### config.mk
export PLATFORM = asap7
export DESIGN_NAME = endgame_banner
export DESIGN_NICKNAME = d
export VERILOG_FILES = /design/src/rtl/endgame_banner_pkg.sv /design/src/rtl/endgame_banner_glyph_rom.sv /design/src/rtl/endgame_banner.sv
export SDC_FILE = /design/constraint.sdc
export NUM_CORES = 1
export LEC_CHECK = 0
export BUFFER_PORTS_ARGS = -buffer_cell BUFx3_ASAP7_75t_R
export CAP_MARGIN = 25
export CORE_ASPECT_RATIO = 1.75
export CORE_MARGIN = 1
export CORE_UTILIZATION = 55
export CORNER = TC
export DETAILED_ROUTE_END_ITERATION = 8
export GPL_TIMING_DRIVEN = 0
export PLACE_DENSITY = 0.77
export SLEW_MARGIN = 20
export SYNTH_ARGS = -nofsm -noshare
export SYNTH_HDL_FRONTEND = slang
export SYNTH_SLANG_ARGS = --single-unit
### constraint.sdc
# times in ps, capacitances in fF
create_clock -name clk -period 1220 [get_ports clk]
set_input_delay 244 -clock clk [delete_from_list [all_inputs] [get_ports clk]]
set_output_delay 244 -clock clk [all_outputs]
set_load 2 [all_outputs]
### src/rtl/endgame_banner_pkg.sv
// Shared types, character codes and the fixed message table for the end-of-game banner.
package endgame_banner_pkg;

    localparam int unsigned GLYPH_W   = 5;
    localparam int unsigned GLYPH_H   = 7;
    // Slots per message table entry; shorter messages are padded with blanks.
    localparam int unsigned MSG_SLOTS = 8;

    typedef enum logic [5:0] {
        ChBlank,
        ChA, ChB, ChC, ChD, ChE, ChF, ChG, ChH, ChI, ChJ, ChK, ChL, ChM,
        ChN, ChO, ChP, ChQ, ChR, ChS, ChT, ChU, ChV, ChW, ChX, ChY, ChZ,
        Ch0, Ch1, Ch2, Ch3, Ch4, Ch5, Ch6, Ch7, Ch8, Ch9
    } char_e;

    typedef enum logic [1:0] {
        MsgEnd,
        MsgP1Win,
        MsgP2Win,
        MsgPause
    } msg_e;

    typedef enum logic [1:0] {
        StIdle,
        StReveal,
        StShow
    } state_e;

    // Number of characters in a message, blanks inside the text included.
    function automatic logic [3:0] msg_len(msg_e sel);
        case (sel)
            MsgEnd:   return 4'd3;
            MsgP1Win: return 4'd6;
            MsgP2Win: return 4'd6;
            default:  return 4'd5;
        endcase
    endfunction

    // Character code at position idx of the selected message.
    function automatic char_e msg_char(msg_e sel, int unsigned idx);
        char_e row [MSG_SLOTS];
        case (sel)
            MsgEnd:   row = '{ChE, ChN, ChD, ChBlank, ChBlank, ChBlank, ChBlank, ChBlank};
            MsgP1Win: row = '{ChP, Ch1, ChBlank, ChW, ChI, ChN, ChBlank, ChBlank};
            MsgP2Win: row = '{ChP, Ch2, ChBlank, ChW, ChI, ChN, ChBlank, ChBlank};
            default:  row = '{ChP, ChA, ChU, ChS, ChE, ChBlank, ChBlank, ChBlank};
        endcase
        if (idx >= MSG_SLOTS) begin
            return ChBlank;
        end
        return row[idx[2:0]];
    endfunction

endpackage

### src/rtl/endgame_banner_glyph_rom.sv
// Combinational 5x7 font: (code, row, col) -> pixel bit, row 0 at top, MSB = leftmost column.
module banner_glyph_rom
    import endgame_banner_pkg::*;
(
    input  logic [5:0] code,
    input  logic [2:0] row,
    input  logic [2:0] col,
    output logic       pixel
);

    logic [34:0] glyph;
    logic [5:0]  pos;

    // Glyph lookup; each literal lists the seven rows top to bottom.
    always_comb begin
        glyph = '0;
        case (char_e'(code))
            ChA: glyph = 35'b01110_10001_10001_11111_10001_10001_10001;
            ChB: glyph = 35'b11110_10001_10001_11110_10001_10001_11110;
            ChC: glyph = 35'b01110_10001_10000_10000_10000_10001_01110;
            ChD: glyph = 35'b11110_10001_10001_10001_10001_10001_11110;
            ChE: glyph = 35'b11111_10000_10000_11110_10000_10000_11111;
            ChF: glyph = 35'b11111_10000_10000_11110_10000_10000_10000;
            ChG: glyph = 35'b01110_10001_10000_10111_10001_10001_01111;
            ChH: glyph = 35'b10001_10001_10001_11111_10001_10001_10001;
            ChI: glyph = 35'b01110_00100_00100_00100_00100_00100_01110;
            ChJ: glyph = 35'b00111_00010_00010_00010_00010_10010_01100;
            ChK: glyph = 35'b10001_10010_10100_11000_10100_10010_10001;
            ChL: glyph = 35'b10000_10000_10000_10000_10000_10000_11111;
            ChM: glyph = 35'b10001_11011_10101_10101_10001_10001_10001;
            ChN: glyph = 35'b10001_10001_11001_10101_10011_10001_10001;
            ChO: glyph = 35'b01110_10001_10001_10001_10001_10001_01110;
            ChP: glyph = 35'b11110_10001_10001_11110_10000_10000_10000;
            ChQ: glyph = 35'b01110_10001_10001_10001_10101_10010_01101;
            ChR: glyph = 35'b11110_10001_10001_11110_10100_10010_10001;
            ChS: glyph = 35'b01111_10000_10000_01110_00001_00001_11110;
            ChT: glyph = 35'b11111_00100_00100_00100_00100_00100_00100;
            ChU: glyph = 35'b10001_10001_10001_10001_10001_10001_01110;
            ChV: glyph = 35'b10001_10001_10001_10001_10001_01010_00100;
            ChW: glyph = 35'b10001_10001_10001_10101_10101_10101_01010;
            ChX: glyph = 35'b10001_10001_01010_00100_01010_10001_10001;
            ChY: glyph = 35'b10001_10001_01010_00100_00100_00100_00100;
            ChZ: glyph = 35'b11111_00001_00010_00100_01000_10000_11111;
            Ch0: glyph = 35'b01110_10001_10011_10101_11001_10001_01110;
            Ch1: glyph = 35'b00100_01100_00100_00100_00100_00100_01110;
            Ch2: glyph = 35'b01110_10001_00001_00010_00100_01000_11111;
            Ch3: glyph = 35'b11111_00010_00100_00010_00001_10001_01110;
            Ch4: glyph = 35'b00010_00110_01010_10010_11111_00010_00010;
            Ch5: glyph = 35'b11111_10000_11110_00001_00001_10001_01110;
            Ch6: glyph = 35'b00110_01000_10000_11110_10001_10001_01110;
            Ch7: glyph = 35'b11111_00001_00010_00100_01000_01000_01000;
            Ch8: glyph = 35'b01110_10001_10001_01110_10001_10001_01110;
            Ch9: glyph = 35'b01110_10001_10001_01111_00001_00010_01100;
            default: glyph = '0;
        endcase
    end

    // Bit select; out-of-range row/col read dark instead of aliasing into the next row.
    always_comb begin
        pos   = 6'(row) * 6'(GLYPH_W) + 6'(col);
        pixel = 1'b0;
        if ((32'(row) < GLYPH_H) && (32'(col) < GLYPH_W)) begin
            pixel = glyph[6'd34 - pos];
        end
    end

endmodule

### src/rtl/endgame_banner.sv
// Animated end-of-game banner: typewriter reveal, blink, two-stage pixel pipeline.
module endgame_banner
    import endgame_banner_pkg::*;
#(
    parameter int unsigned MAX_CHARS     = 8,
    parameter int unsigned SCALE_LOG2    = 2,
    parameter int unsigned PITCH_LOG2    = 5,
    parameter int unsigned REVEAL_FRAMES = 8,
    parameter int unsigned BLINK_FRAMES  = 30
) (
    input  logic       clk,
    input  logic       reset,
    input  logic       start,
    input  logic       clear,
    input  logic [1:0] msg_sel,
    input  logic       frame_tick,
    input  logic [9:0] start_x,
    input  logic [9:0] start_y,
    input  logic [9:0] x,
    input  logic [9:0] y,
    output logic       display,
    output logic       busy,
    output logic       done
);

    localparam int unsigned RevW      = $clog2(MAX_CHARS + 1);
    localparam int unsigned MaxFrames = (BLINK_FRAMES > REVEAL_FRAMES) ? BLINK_FRAMES
                                                                       : REVEAL_FRAMES;
    localparam int unsigned FrameW    = (MaxFrames > 1) ? $clog2(MaxFrames) : 1;
    localparam int unsigned GcolW     = PITCH_LOG2 - SCALE_LOG2;
    localparam int unsigned IdxW      = 11 - PITCH_LOG2;
    localparam logic [10:0] SpanY     = 11'(GLYPH_H << SCALE_LOG2);

    state_e            state_q, state_d;
    msg_e              msg_q, msg_d;
    logic [RevW-1:0]   reveal_cnt_q, reveal_cnt_d;
    logic [FrameW-1:0] frame_cnt_q, frame_cnt_d;
    logic              blink_on_q, blink_on_d;
    logic [RevW-1:0]   cur_len;

    // Clamp table length to MAX_CHARS so a narrow build never over-counts the reveal.
    always_comb begin
        cur_len = RevW'(msg_len(msg_q));
        if (32'(msg_len(msg_q)) > MAX_CHARS) begin
            cur_len = RevW'(MAX_CHARS);
        end
    end

    // State register and animation counters.
    always_ff @(posedge clk) begin
        if (reset) begin
            state_q      <= StIdle;
            msg_q        <= MsgEnd;
            reveal_cnt_q <= '0;
            frame_cnt_q  <= '0;
            blink_on_q   <= 1'b1;
        end else begin
            state_q      <= state_d;
            msg_q        <= msg_d;
            reveal_cnt_q <= reveal_cnt_d;
            frame_cnt_q  <= frame_cnt_d;
            blink_on_q   <= blink_on_d;
        end
    end

    // Next-state: clear beats start, start restarts from any state, ticks advance the animation.
    always_comb begin
        state_d      = state_q;
        msg_d        = msg_q;
        reveal_cnt_d = reveal_cnt_q;
        frame_cnt_d  = frame_cnt_q;
        blink_on_d   = blink_on_q;
        if (clear) begin
            state_d      = StIdle;
            reveal_cnt_d = '0;
            frame_cnt_d  = '0;
            blink_on_d   = 1'b1;
        end else if (start) begin
            state_d      = StReveal;
            msg_d        = msg_e'(msg_sel);
            reveal_cnt_d = '0;
            frame_cnt_d  = '0;
            blink_on_d   = 1'b1;
        end else if (frame_tick) begin
            case (state_q)
                StReveal: begin
                    if (frame_cnt_q == FrameW'(REVEAL_FRAMES - 1)) begin
                        frame_cnt_d  = '0;
                        reveal_cnt_d = reveal_cnt_q + 1'b1;
                        if (reveal_cnt_d == cur_len) begin
                            state_d    = StShow;
                            blink_on_d = 1'b1;
                        end
                    end else begin
                        frame_cnt_d = frame_cnt_q + 1'b1;
                    end
                end
                StShow: begin
                    if (frame_cnt_q == FrameW'(BLINK_FRAMES - 1)) begin
                        frame_cnt_d = '0;
                        blink_on_d  = ~blink_on_q;
                    end else begin
                        frame_cnt_d = frame_cnt_q + 1'b1;
                    end
                end
                default: ;
            endcase
        end
    end

    // Status outputs decoded from the current state.
    always_comb begin
        busy = (state_q == StReveal);
        done = (state_q == StShow);
    end

    logic [10:0]      dx, dy, span_x;
    logic             in_region_d, in_region_q;
    logic             col_ok_d, col_ok_q;
    logic [IdxW-1:0]  char_idx_d, char_idx_q;
    logic [GcolW-1:0] gcol_d, gcol_q;
    logic [2:0]       grow_d, grow_q;
    logic             display_d;
    logic             rom_bit;
    char_e            char_code;

    // Stage 1 geometry: 11-bit offsets, and the x>=/y>= terms keep off-screen overhang from wrapping.
    always_comb begin
        dx          = {1'b0, x} - {1'b0, start_x};
        dy          = {1'b0, y} - {1'b0, start_y};
        span_x      = 11'(cur_len) << PITCH_LOG2;
        in_region_d = (x >= start_x) && (y >= start_y) && (dx < span_x) && (dy < SpanY);
        char_idx_d  = dx[10:PITCH_LOG2];
        gcol_d      = dx[PITCH_LOG2-1:SCALE_LOG2];
        col_ok_d    = (gcol_d < GcolW'(GLYPH_W));
        grow_d      = dy[SCALE_LOG2 +: 3];
    end

    assign char_code = msg_char(msg_q, 32'(char_idx_q));

    banner_glyph_rom u_glyph_rom (
        .code  (char_code),
        .row   (grow_q),
        .col   (gcol_q[2:0]),
        .pixel (rom_bit)
    );

    // Stage 2 combine: animation state is taken live here rather than carried down the pipe.
    always_comb begin
        display_d = in_region_q && col_ok_q && (32'(char_idx_q) < 32'(reveal_cnt_q)) &&
                    blink_on_q && rom_bit && (state_q != StIdle);
    end

    // Pixel pipeline registers.
    always_ff @(posedge clk) begin
        if (reset) begin
            in_region_q <= 1'b0;
            col_ok_q    <= 1'b0;
            char_idx_q  <= '0;
            gcol_q      <= '0;
            grow_q      <= '0;
            display     <= 1'b0;
        end else begin
            in_region_q <= in_region_d;
            col_ok_q    <= col_ok_d;
            char_idx_q  <= char_idx_d;
            gcol_q      <= gcol_d;
            grow_q      <= grow_d;
            display     <= display_d;
        end
    end

endmodule

### Word-level counts from Yosys, hierarchy flattened

Memories as Yosys holds them, arrays and structs flattened.
Index checks and enable logic that the tools add are counted.

* register bits after elaboration: 29
* memories: 1
* logic and storage cells: 94
* bits in read-only memories: 2240
* output and inout port bits: 3
* bits of input ports: 47

* $mul: 1
* equality and inequality tests: 10
* $lt $le $gt $ge: 12
* reductions and logical operators: 25
* bitwise gates (word level): 3
* mux-type cells: 24
* add/sub/neg operators: 6

Memories
* (no name shown): words 64, bits a word 35, read ports 1, clocked after Yosys merged registers in 0, wr ports 0, RTL line endgame_banner_glyph_rom.sv:17 `case (char_e'(code))`

Operator list (number)
* $pmux W47 S3: 1
* $mux W6: 4
* $sub A10 B10 Y11: 2
* $ge A10 B10 Y1: 2
* $bmux W6 S3: 1
* $reduce_bool A2 Y1: 6
* $lt A11 B5 Y1 const B: 1
* $lt A11 B9 Y1: 1
* $mux W1: 11
* $mux W5: 2
* $pmux W5 S2: 1
* $logic_and A1 B1 Y1: 9
* $lt A3 B3 Y1 const B: 3
* $reduce_and A4 Y1: 2
* $lt A6 B7 Y1 const B: 1
* $add A6 B3 Y6: 1
* $bmux W1 S6: 1
* $ge A6 B4 Y1 const B: 1
* $lt A6 B4 Y1: 1
* $mul A3 B3 Y6 const B: 1
* $ne A2 B1 Y1 const B: 3
* $pmux W3 S2: 1
* $sub A6 B6 Y6 const A: 1
* $add A5 B1 Y5 const B: 1
* other kinds (18): 23

### Longest topological paths before layout

Gate-level depths: netlist of the first run.
An unclocked memory read counts as a cell.

* depth in word-level cells: 12
* depth in mapped cells: 13
* gate-level depth less buffers: 13

### By module

Synthesis of the first run repeated with hierarchy kept, for this count alone.

* cells, all modules: 730
* area total of the unflattened synthesis: 79.126 um^2

By module, submodules not included
* endgame_banner: cells each 348, area an instance 40.722 um^2, times used 1, seq. area each 8.456 um^2
* banner_glyph_rom: cells each 382, area an instance 38.404 um^2, times used 1, seq. area each 0.000 um^2

### Least setup slack after synthesis of the first run

No wires, ideal clock.

* kind: in2reg
* start point: input port y[0]
* end point: register in_region_q
* slack: 596.9 ps
* required time: 1199.9 ps
* cell stages on the path: 13
* buffers on the path: 0
* data arrival time: 603.0 ps
* library setup time: 20.1 ps
* cell sequence: INVx1 AO21x1 AOI22x1 AO221x1 AO31x2 AO211x2 FAx1 XNOR2x2 OR5x1 OR4x1 AOI221x1 AND4x1 OA211x2

* longest elaborated chain between the ends: 4
* elaborated cells on any way between the ends: 6
* those cells by class: 1 x add/sub; 2 x order compare; 3 x reduce/logical

RTL lines
* start, declared: RTL line endgame_banner.sv:20 `input logic [9:0] y,`
* branches (longest 3 deep; another with $sub A10 B10 Y11)
* $logic_and A1 B1 Y1 *: RTL line endgame_banner.sv:132 `in_region_d = (x >= start_x) && (y >= start_y) && (dx < span_x) && (dy < SpanY);`
* end signal, assigned: RTL line endgame_banner.sv:164 `in_region_q <= in_region_d;`
* end, declared: RTL line endgame_banner.sv:118 `logic in_region_d, in_region_q;`

Every way passes the cells marked *.
A chain may end at the register's enable or synchronous reset.

### Worst setup path after layout of the first run

Ends and elaborated chain as after synthesis.

==> flow_summary_export.csv, run 1 <==
group,metric,value,unit
outcome,status,"finished, final reports clean",
synth,synthesis.nets,541,
timing,rsz0062_at_grt,"false",
clock_network,clkSlewWorstSetupHoldPaths,18,ps
final_layout,layout.nets,596,
setup_path,reg2reg_slack,782,ps
routing,wl,1150,um
final_layout,layout-area-overhead-vs-synth,13.8,%
setup_path,rr_startpoint,"grow_q[0]$_SDFF_PP0_",
clock_network,cts-root-buf,"BUFx4",
power,p_total,0.000144,W
synth,synth_top_cell_by_area,"DFFHQNx1",
die,die_h,15.4,um
final_layout,drive_gt1_share,43.1,%
setup_path,r2r-end,"display$_SDFF_PP0_",
die,die_width,9.64,um
timing,tns,0,ps
timing,fin_crit_sh,49.7,%
routing,wl_m4,51,um
synth,synth_area_per_cell,0.115,um2
clock_network,postCtsResizedCells,0,
setup_path,crit_type,"in -> reg",
timing,whs,70.2,ps
power,irDropWorstVdd,0.609,mV
place,gp_congestion,0.630,
setup_path,r2r_cells,10,
hold_path,min_to,"blink_on_q$_SDFFE_PP1P_",
routing,viasPerCell,6.91,
routing,wl_m2,322,um
die,pin_count,50,
die,initial_core_util,56.1,%
grt,grt_max_degree,11,
final_layout,design_area,63.9,um2
die,rows,49,
timing,drv_slew,0,
grt,grt_pass1_wl,1880,um
hold_path,hold_class,"reg -> reg",
synth,yosysWarnings,1,
synth,synthFlopType,"DFFHQNx1",
clock_network,cts.htree.levels,2,
place,place_area,63.2,um2
timing,period_minus_slack,607,ps
timing,final_hold_viol_count,0,
timing,max_slew.worst_pin.slew,123,ps
clock_network,cts_hold_buf,0,
synth,syn_inst,488,
grt,grt_pass1_vias,4399,
power,power.leakage,53.2,nW
routing,drt-initial-drc-count,42,
routing,wl_m3,711,um
hold_path,hp-start,"blink_on_q$_SDFFE_PP1P_",
clock_network,cts_buffers,5,
run,maxCapViolations,0,
power,cellPowerDensity,2260,nW/um2
timing,finClkSkew,2.48,ps
final_layout,num_antenna_cells,0,
timing,max_freq,1.65,GHz
setup_path,crit_path_end_kind,"register",
synth,yosysSeqAreaShare,15.1,%
synth,synth_cell_types,45,
setup_path,critPathRequiredTime,1260,ps
clock_network,cts_tree,"built",
hold_path,hold_depth,2,
clock_network,clkLatencyLatePin,53,ps
die,core_area,100,um2
routing,ant_nets,0,
final_layout,nFillCells,576,
place,port_buffers,48,
timing,relSlewSlack,61.6,%
clock_network,cts_sinks,29,
synth,synth_area_leaders,"DFFHQNx1 (15%), XNOR2x2 (9.1%), AO21x1 (6.5%)",
routing,first_pass_iters,3,
setup_path,cp_data_arrival_time,647,ps
place,place_hpwl,1010,um
die,die_area,148,um2
synth,async_flop_share,0,%
routing,num_vias,4429,
synth,synth_seq_cells,29,
synth,synth_top_area_share,15.1,%
clock_network,cts_buffer_depth,2,
synth,synthesis.area,56.1,um2
timing,setup_violations,0,
setup_path,critPathLaunchType,"primary input",
setup_path,worstPathMaxFanout,5,
grt,grt.total_usage,9.98,%
routing,drc_errors,0,
grt,grt_overflow,0,
routing,wire_per_inst,1.79,um
clock_network,post-cts-setup-buffers,0,
worst max-delay path by stage:
stage / startpoint / endpoint / slack (ps)
finish: y[0] / in_region_q$_SDFF_PP0_ / 613
detailed placement: y[0] / in_region_q$_SDFF_PP0_ / 552
floorplan: y[0] / in_region_q$_SDFF_PP0_ / 597
global route: y[0] / in_region_q$_SDFF_PP0_ / 604
CTS: y[0] / in_region_q$_SDFF_PP0_ / 613
global placement: y[0] / in_region_q$_SDFF_PP0_ / 554
layout by cell type (no fill, tap or decap), types with 10 or more instances in the layout:
cell type  netlist  routed
INVx1           55      55
OA21x2          14      14
BUFx2           17      18
AO21x1          42      42
XNOR2x2         32      32
BUFx3            2      50
OR3x1           24      24
OA211x2         21      21
MAJx2           11      11
AND3x1          31      31
NOR2x1          16      16
OR4x1           10      10
NAND2x1         26      26
AND4x1          11      11
OAI21x1         19      19
AND2x2          41      41
OR2x2           14      14
DFFHQNx1        29      29
kinds of logic (layout without fill, tap and decap cells):
kind of cell,count (synthesis),after routing,share of synthesized area (%)
AOI/OAI and AO/OA,132,132,28.1
DFF,29,29,15.1
buffers and inverters,78,133,8.31
and+or+nand+nor,193,193,32.6
adders and majority gates,17,17,4.75
xor gates and xnor gates,39,39,11.2
layer usage:
metal	part of all wire [%]	vias up	global-route usage, %
M1	-	1819	-
M6	0	0	0
M3	62	202	25.9
M2	28	2361	15.2
M4	4.4	47	1.68
M5	5.5	0	4.33
M7	0	-	0
worst max-delay path, cell delays in order:
cell      delay [ps]
BUFx3             14
INVx1             11
AO21x1            24
AOI22x1           25
AO221x1           44
AO31x2            23
AO211x2           28
FAx1              25
XNOR2x2           41
OR5x1             47
OR4x1             44
AOI221x1          17
AND4x1            30
OA211x2           27
metrics by stage:
step | worst slack, ps | cells | utilization (%)
final | 613 | 641 | 63.9
after global routing | 604 | 641 | 63.9
after CTS | 613 | 641 | 63.9
after detailed placement | 552 | 634 | 63.2
after global placement | 554 | 634 | 63.2
after floorplan | 597 | 488 | -
Yosys cell counts (3+ instances only):
cell,number
AO31x2,3
MAJx2,11
AOI211x1,3
FAx1,6
OR2x2,14
NAND3x1,4
OA21x2,14
AO221x1,5
BUFx2,17
NOR3x1,3
AO21x1,42
OR3x1,24
OA31x2,3
NOR2x1,16
OA211x2,21
AOI221x1,4
XOR2x2,6
OAI21x1,19
INVx1,55
AND2x2,41
OR5x1,4
XNOR2x2,32
BUFx12f,3
AOI21x1,5
NAND2x1,26
DFFHQNx1,29
AND3x1,31
AND4x1,11
OR4x1,10
AO32x1,6
final cells by class:
class	count	area, um2	area share [%]
multi-input cells	381	43.0	67.3
flip-flops and latches	29	8.46	13.2
repair buffers	48	4.20	6.57
well taps	98	2.86	4.47
inverters	56	2.46	3.86
plain buffers	22	2.20	3.45
clock buffers	7	0.700	1.10
sequential cells by signal, summed over array words and instances (netlist names):
register and cells:
char_idx_q 6, msg_q 2, in_region_q 1, display 1, grow_q 3, reveal_cnt_q 4
blink_on_q 1, col_ok_q 1, gcol_q 3, frame_cnt_q 5, state_q 2
power by group:
part / switching (W) / internal [W] / leakage, nW / total [W]
combinational: 0.0000460 / 0.0000469 / 45.9 / 0.0000930
sequential: 0.00000198 / 0.0000307 / 6.47 / 0.0000327
clock: 0.00000899 / 0.00000968 / 0.801 / 0.0000187
total: 0.0000570 / 0.0000872 / 53.2 / 0.000144
Note: power is estimated with default switching activity, not from simulation.
==> inputs of run 2 (changes only) <==
--- a/config.mk
+++ b/config.mk
@@ -9,11 +9,11 @@
 export CAP_MARGIN = 25
 export CORE_ASPECT_RATIO = 1.75
 export CORE_MARGIN = 1
-export CORE_UTILIZATION = 55
+export CORE_UTILIZATION = 54
 export CORNER = TC
 export DETAILED_ROUTE_END_ITERATION = 8
 export GPL_TIMING_DRIVEN = 0
-export PLACE_DENSITY = 0.77
+export PLACE_DENSITY = 0.79
 export SLEW_MARGIN = 20
 export SYNTH_ARGS = -nofsm -noshare
 export SYNTH_HDL_FRONTEND = slang
==> constraint.sdc (replaced) <==
# times in ps, capacitances in fF
create_clock -name clk -period 520 [get_ports clk]
set_input_delay 104 -clock clk [delete_from_list [all_inputs] [get_ports clk]]
set_output_delay 104 -clock clk [all_outputs]
set_load 2 [all_outputs]
==> run 2 against run 1 <==
  * Die area increased by 1.5%
  * Sequential power increased by 130%
  * First-iteration DRC count increased by 130%
  * Critical path depth unchanged
  * Sequential share of layout area decreased by 0.060 points
  * Count of clock-buffer cells in the layout increased by 1
  * Non-clock buffer count unchanged
  * Power increased by 140%
  * Flip-flop and latch count unchanged
  * Routed wire length decreased by 2.7%
  * Setup slack got worse by 550 ps
  * Hold slack got worse by 1.1 ps
==> flow_summary_export.csv, run 2 (same netlist as run 1, synthesis figures left out) <==
group,metric,value,unit
die,die_h,15.5,um
final_layout,layout-area-overhead-vs-synth,14.3,%
grt,use_m3,23.2,%
timing,rsz0062_at_grt,"false",
timing,setup_violations,0,
final_layout,drive_gt1_share,43.2,%
setup_path,crit_type,"in -> reg",
setup_path,critPathRequiredTime,560,ps
routing,drc_errors,0,
timing,max_freq,2.19,GHz
place,dp_cells,634,
setup_path,slowest_delay,46,ps
clock_network,clkSlewWorstSetupHoldPaths,18,ps
final_layout,layout.nets,596,
setup_path,worstPathMaxFanout,5,
outcome,status,"finished, final reports clean",
die,die_width,9.71,um
final_layout,nFillCells,576,
place,place_hpwl,990,um
setup_path,worstPathCellList,"BUFx3, INVx1, AO21x1, AOI22x1, AO221x1, AO31x2, AO211x2, FAx1, XNOR2x2, OR5x1, OR4x1, AOI221x1, AND4x1, OA211x2",
clock_network,cts_tree,"built",
grt,grt_overflow,0,
grt,globalRoutem4Util,1.77,%
clock_network,cts_buffers,5,
final_layout,largestRegisters,"char_idx_q: 6 flops, frame_cnt_q: 5 flops, reveal_cnt_q: 4 flops",
hold_path,hold_class,"in -> reg",
clock_network,post-cts-setup-buffers,0,
setup_path,crit_path_end_kind,"register",
timing,period_minus_slack,457,ps
grt,grt_pass1_wl,1870,um
grt,use_m2,14.4,%
final_layout,top_register,"char_idx_q",
final_layout,final_cells,642,
routing,num_vias,4395,
grt,grt_max_degree,11,
clock_network,cts_buffer_depth,2,
die,core_area,101,um2
routing,wl,1120,um
power,cellPowerDensity,5460,nW/um2
setup_path,cpMaxStageDelayCell,"OR5x1",
final_layout,largest_reg_flops,6,
die,die_area,150,um2
timing,max_slew.worst_pin.slew,104,ps
final_layout,design_area,64.2,um2
routing,ant_nets,0,
grt,grt.total_usage,9.24,%
setup_path,cp_data_arrival_time,497,ps
grt,grt.busiest_layer,"M3",
routing,drt-initial-drc-count,96,
routing,viasPerCell,6.85,
die,rows,49,
clock_network,cts.htree.levels,2,
final_layout,num_antenna_cells,0,
die,pin_count,50,
clock_network,cts-root-buf,"BUFx4",
run,maxCapViolations,0,
place,gp_congestion,0.614,
timing,finClkSkew,3.45,ps
timing,tns,0,ps
timing,relSlewSlack,67.4,%
clock_network,cts_hold_buf,0,
die,initial_core_util,55.3,%
power,power.leakage,53.7,nW
clock_network,postCtsResizedCells,0,
clock_network,cts_sinks,29,
timing,fin_crit_sh,87.9,%
final_layout,mostFrequentLayoutCells,"INVx1 (55), BUFx3 (50), AO21x1 (42)",
final_layout,mostFrequentLayoutCell,"INVx1",
grt,grt_pass1_vias,4375,
place,place_area,63.2,um2
power,irDropWorstVdd,1.71,mV
timing,final_hold_viol_count,0,
routing,wire_per_inst,1.74,um
setup_path,critPathLaunchType,"primary input",
clock_network,clkLatencyLatePin,54,ps
routing,first_pass_iters,3,
timing,drv_slew,0,
place,port_buffers,48,
## run 2: worst paths after layout
check                               start                 endpoint  slack, ps  cells past startpoint
hold reg to reg   blink_on_q$_SDFFE_PP1P_  blink_on_q$_SDFFE_PP1P_         71                      2
setup / recovery                     y[0]   in_region_q$_SDFF_PP0_         63                     14
setup reg to reg     grow_q[0]$_SDFF_PP0_       display$_SDFF_PP0_        105                     10
hold / removal                      clear  state_q[0]$_SDFFE_PP0P_         69                      3
## run 2: layout make-up
| class | instances | area (um2) | share of cell area (%) |
|---|---|---|---|
| tap | 98 | 2.86 | 4.45 |
| multi-input combinational | 381 | 43.0 | 67.0 |
| timing repair buffer | 48 | 4.20 | 6.54 |
| clock buffer | 8 | 0.991 | 1.54 |
| inverter | 56 | 2.46 | 3.84 |
| buffer | 22 | 2.20 | 3.43 |
| sequential | 29 | 8.46 | 13.2 |
## run 2: critical path: cells and delay by family
| kind | cells | cell delay (ps) |
|---|---|---|
| adders and majority gates | 1 | 24 |
| buffers and inverters | 2 | 25 |
| and+or+nand+nor | 3 | 117 |
| xor gates and xnor gates | 1 | 41 |
| AOI/OAI and AO/OA | 7 | 184 |
## run 2: where the power goes
part	switching (W)	internal, W	leakage, nW
combinational	0.000107	0.000110	45.9
clock	0.0000220	0.0000352	1.28
sequential	0.00000463	0.0000719	6.47
## run 2: per-layer routing
layer	wire length (um)	part of all wire [%]	up-vias
M1	-	-	1820
M2	323	29	2337
M3	660	59	185
M4	54	4.8	53
M5	78	7.0	0
M6	0	0	0
M7	0	0	-
## run 2: per-stage QoR
step	hold WS (ps)	setup WS [ps]	util, %	power [W]
finish	69.1	62.9	63.3	0.000351
global route	67.1	53.1	63.3	0.000363
CTS	67.8	63.4	63.3	0.000351
detailed placement	72.5	2.17	62.3	0.000295
global placement	71.5	4.06	62.3	0.000293
floorplan	64.2	36.9	-	0.000264
==> inputs of run 3 (changes only) <==
--- a/config.mk
+++ b/config.mk
@@ -9,11 +9,11 @@
 export CAP_MARGIN = 25
 export CORE_ASPECT_RATIO = 1.75
 export CORE_MARGIN = 1
-export CORE_UTILIZATION = 54
+export CORE_UTILIZATION = 45
 export CORNER = TC
 export DETAILED_ROUTE_END_ITERATION = 8
 export GPL_TIMING_DRIVEN = 0
-export PLACE_DENSITY = 0.79
+export PLACE_DENSITY = 0.68
 export SLEW_MARGIN = 20
 export SYNTH_ARGS = -nofsm -noshare
 export SYNTH_HDL_FRONTEND = slang
==> run 3 against run 2 <==
  * Setup slack worse by 1.5 ps
  * Cell count is 1.6% higher
  * Critical path type unchanged
  * First-iteration DRC count is 25% lower
  * Largest power group unchanged
==> flow_summary_export.csv, run 3 (same netlist as run 1, synthesis figures left out) <==
group,metric,value,unit
outcome,status,"finished, final reports clean",
grt,globalRoutem4Util,1.33,%
die,core_area,122,um2
place,port_buffers,48,
timing,whs,67.1,ps
place,gp_congestion,0.588,
final_layout,top_register,"char_idx_q",
power,power.leakage,53.7,nW
power,p_switching,0.000135,W
setup_path,worstPathMaxFanout,5,
timing,period_minus_slack,459,ps
routing,wire_per_inst,1.79,um
timing,finClkSkew,3.33,ps
routing,ant_nets,0,
power,p_sw_share,38.3,%
final_layout,layout-area-overhead-vs-synth,14.9,%
final_layout,mostFrequentLayoutCells,"INVx1 (55), BUFx3 (50), AO21x1 (42)",
timing,max_freq,2.18,GHz
routing,wl_m4,50,um
final_layout,drive_gt1_share,43.2,%
clock_network,cts_tree,"built",
setup_path,crit_path_end_kind,"register",
power,cellPowerDensity,5460,nW/um2
timing,fin_crit_sh,88.2,%
grt,grt_overflow,0,
setup_path,rr_startpoint,"grow_q[0]$_SDFF_PP0_",
hold_path,min_to,"state_q[0]$_SDFFE_PP0P_",
clock_network,clkLatencyLatePin,54,ps
die,rows,54,
clock_network,cts_buffers,5,
die,initial_core_util,46.0,%
grt,grt.busiest_layer,"M3",
power,power_frac_comb,62.0,%
clock_network,postCtsResizedCells,0,
hold_path,hold_class,"in -> reg",
grt,grt_pass1_vias,4267,
power,p_int,0.000217,W
hold_path,hold_depth,3,
grt,use_m3,21.2,%
final_layout,num_antenna_cells,0,
place,dp_slack,1.67,ps
final_layout,mostFrequentLayoutCell,"INVx1",
power,clkPwrFrac,16.3,%
clock_network,cts_hold_buf,0,
routing,wl,1170,um
timing,rsz0062_at_grt,"false",
clock_network,cts-root-buf,"BUFx4",
timing,relSlewSlack,64.6,%
grt,use_m2,13.0,%
final_layout,layout.nets,596,
setup_path,reg2reg_slack,95,ps
clock_network,cts_buffer_depth,2,
hold_path,hp-start,"clear",
clock_network,cts.htree.levels,2,
place,dp_cells,644,
final_layout,nFillCells,676,
timing,tns,0,ps
routing,drt-initial-drc-count,72,
die,die_h,16.8,um
setup_path,cp_data_arrival_time,499,ps
routing,num_vias,4445,
run,maxCapViolations,0,
die,pin_count,50,
timing,max_slew.worst_pin.slew,113,ps
routing,viasPerCell,6.82,
setup_path,crit_type,"in -> reg",
setup_path,critPathRequiredTime,561,ps
power,power_frac_seq,21.7,%
clock_network,post-cts-setup-buffers,0,
setup_path,r2r-end,"display$_SDFF_PP0_",
routing,drc_errors,0,
clock_network,clkSlewWorstSetupHoldPaths,20,ps
power,irDropWorstVdd,1.43,mV
grt,grt_pass1_wl,1900,um
timing,layout_setup_ws,61.4,ps
grt,grt_max_degree,11,
die,die_area,175,um2
die,die_width,10.4,um
final_layout,largestRegisters,"char_idx_q: 6 flops, frame_cnt_q: 5 flops, reveal_cnt_q: 4 flops",
final_layout,final_cells,652,
place,place_hpwl,1020,um
timing,setup_violations,0,
routing,wl_m2,349,um
timing,final_hold_viol_count,0,
routing,wl_m3,710,um
timing,drv_slew,0,
grt,grt.total_usage,8.23,%
final_layout,largest_reg_flops,6,
place,place_area,63.5,um2
setup_path,critPathLaunchType,"primary input",
routing,first_pass_iters,4,
setup_path,r2r_cells,10,
final_layout,design_area,64.5,um2
clock_network,cts_sinks,29,
-- run 3: cell counts in the layout (fill, tap and decap cells not counted) --
No cell type changed its count.
-- run 3: worst max path at each step --
stage / from / endpoint / slack (ps) / cells after the start
after floorplan: y[0] / in_region_q$_SDFF_PP0_ / 37 / 13
after global placement: y[0] / in_region_q$_SDFF_PP0_ / 3 / 14
after detailed placement: y[0] / in_region_q$_SDFF_PP0_ / 2 / 14
after CTS: y[0] / in_region_q$_SDFF_PP0_ / 63 / 14
after global routing: y[0] / in_region_q$_SDFF_PP0_ / 51 / 14
final: y[0] / in_region_q$_SDFF_PP0_ / 61 / 14
-- run 3: final cells by class --
cell class / instances / area (um2) / share of cell area, %
clock buffers: 8 / 0.991 / 1.54
inverters: 56 / 2.46 / 3.82
multi-input cells: 381 / 43.0 / 66.7
repair buffers: 48 / 4.20 / 6.51
well taps: 108 / 3.15 / 4.88
plain buffers: 22 / 2.20 / 3.41
flip-flops and latches: 29 / 8.46 / 13.1
-- run 3: power by group through the flow --
stage	clock network, W	logic (W)	registers, W
after CTS	0.0000582	0.000218	0.0000765
after global placement	0	0.000216	0.0000789
after detailed placement	0	0.000218	0.0000790
after global routing	0.0000603	0.000227	0.0000768
final	0.0000573	0.000218	0.0000765
after floorplan	0	0.000186	0.0000786
-- run 3: layer usage --
metal  part of all wire, %  vias up
M7                       0        -
M2                      30     2393
M1                       -     1820
M3                      61      185
M5                     5.0        0
M4                     4.3       47
M6                       0        0
-- run 3: worst max-delay path, cell delays in order --
cell	delay, ps
BUFx3	14
INVx1	11
AO21x1	24
AOI22x1	25
AO221x1	44
AO31x2	23
AO211x2	28
FAx1	24
XNOR2x2	41
OR5x1	45
OR4x1	42
AOI221x1	16
AND4x1	30
OA211x2	27
-- run 3: through the flow --
stage	utilization, %	total power [W]
after floorplan	-	0.000264
after global placement	52.0	0.000295
after detailed placement	52.0	0.000297
after CTS	52.8	0.000352
after global routing	52.8	0.000364
final	52.8	0.000352
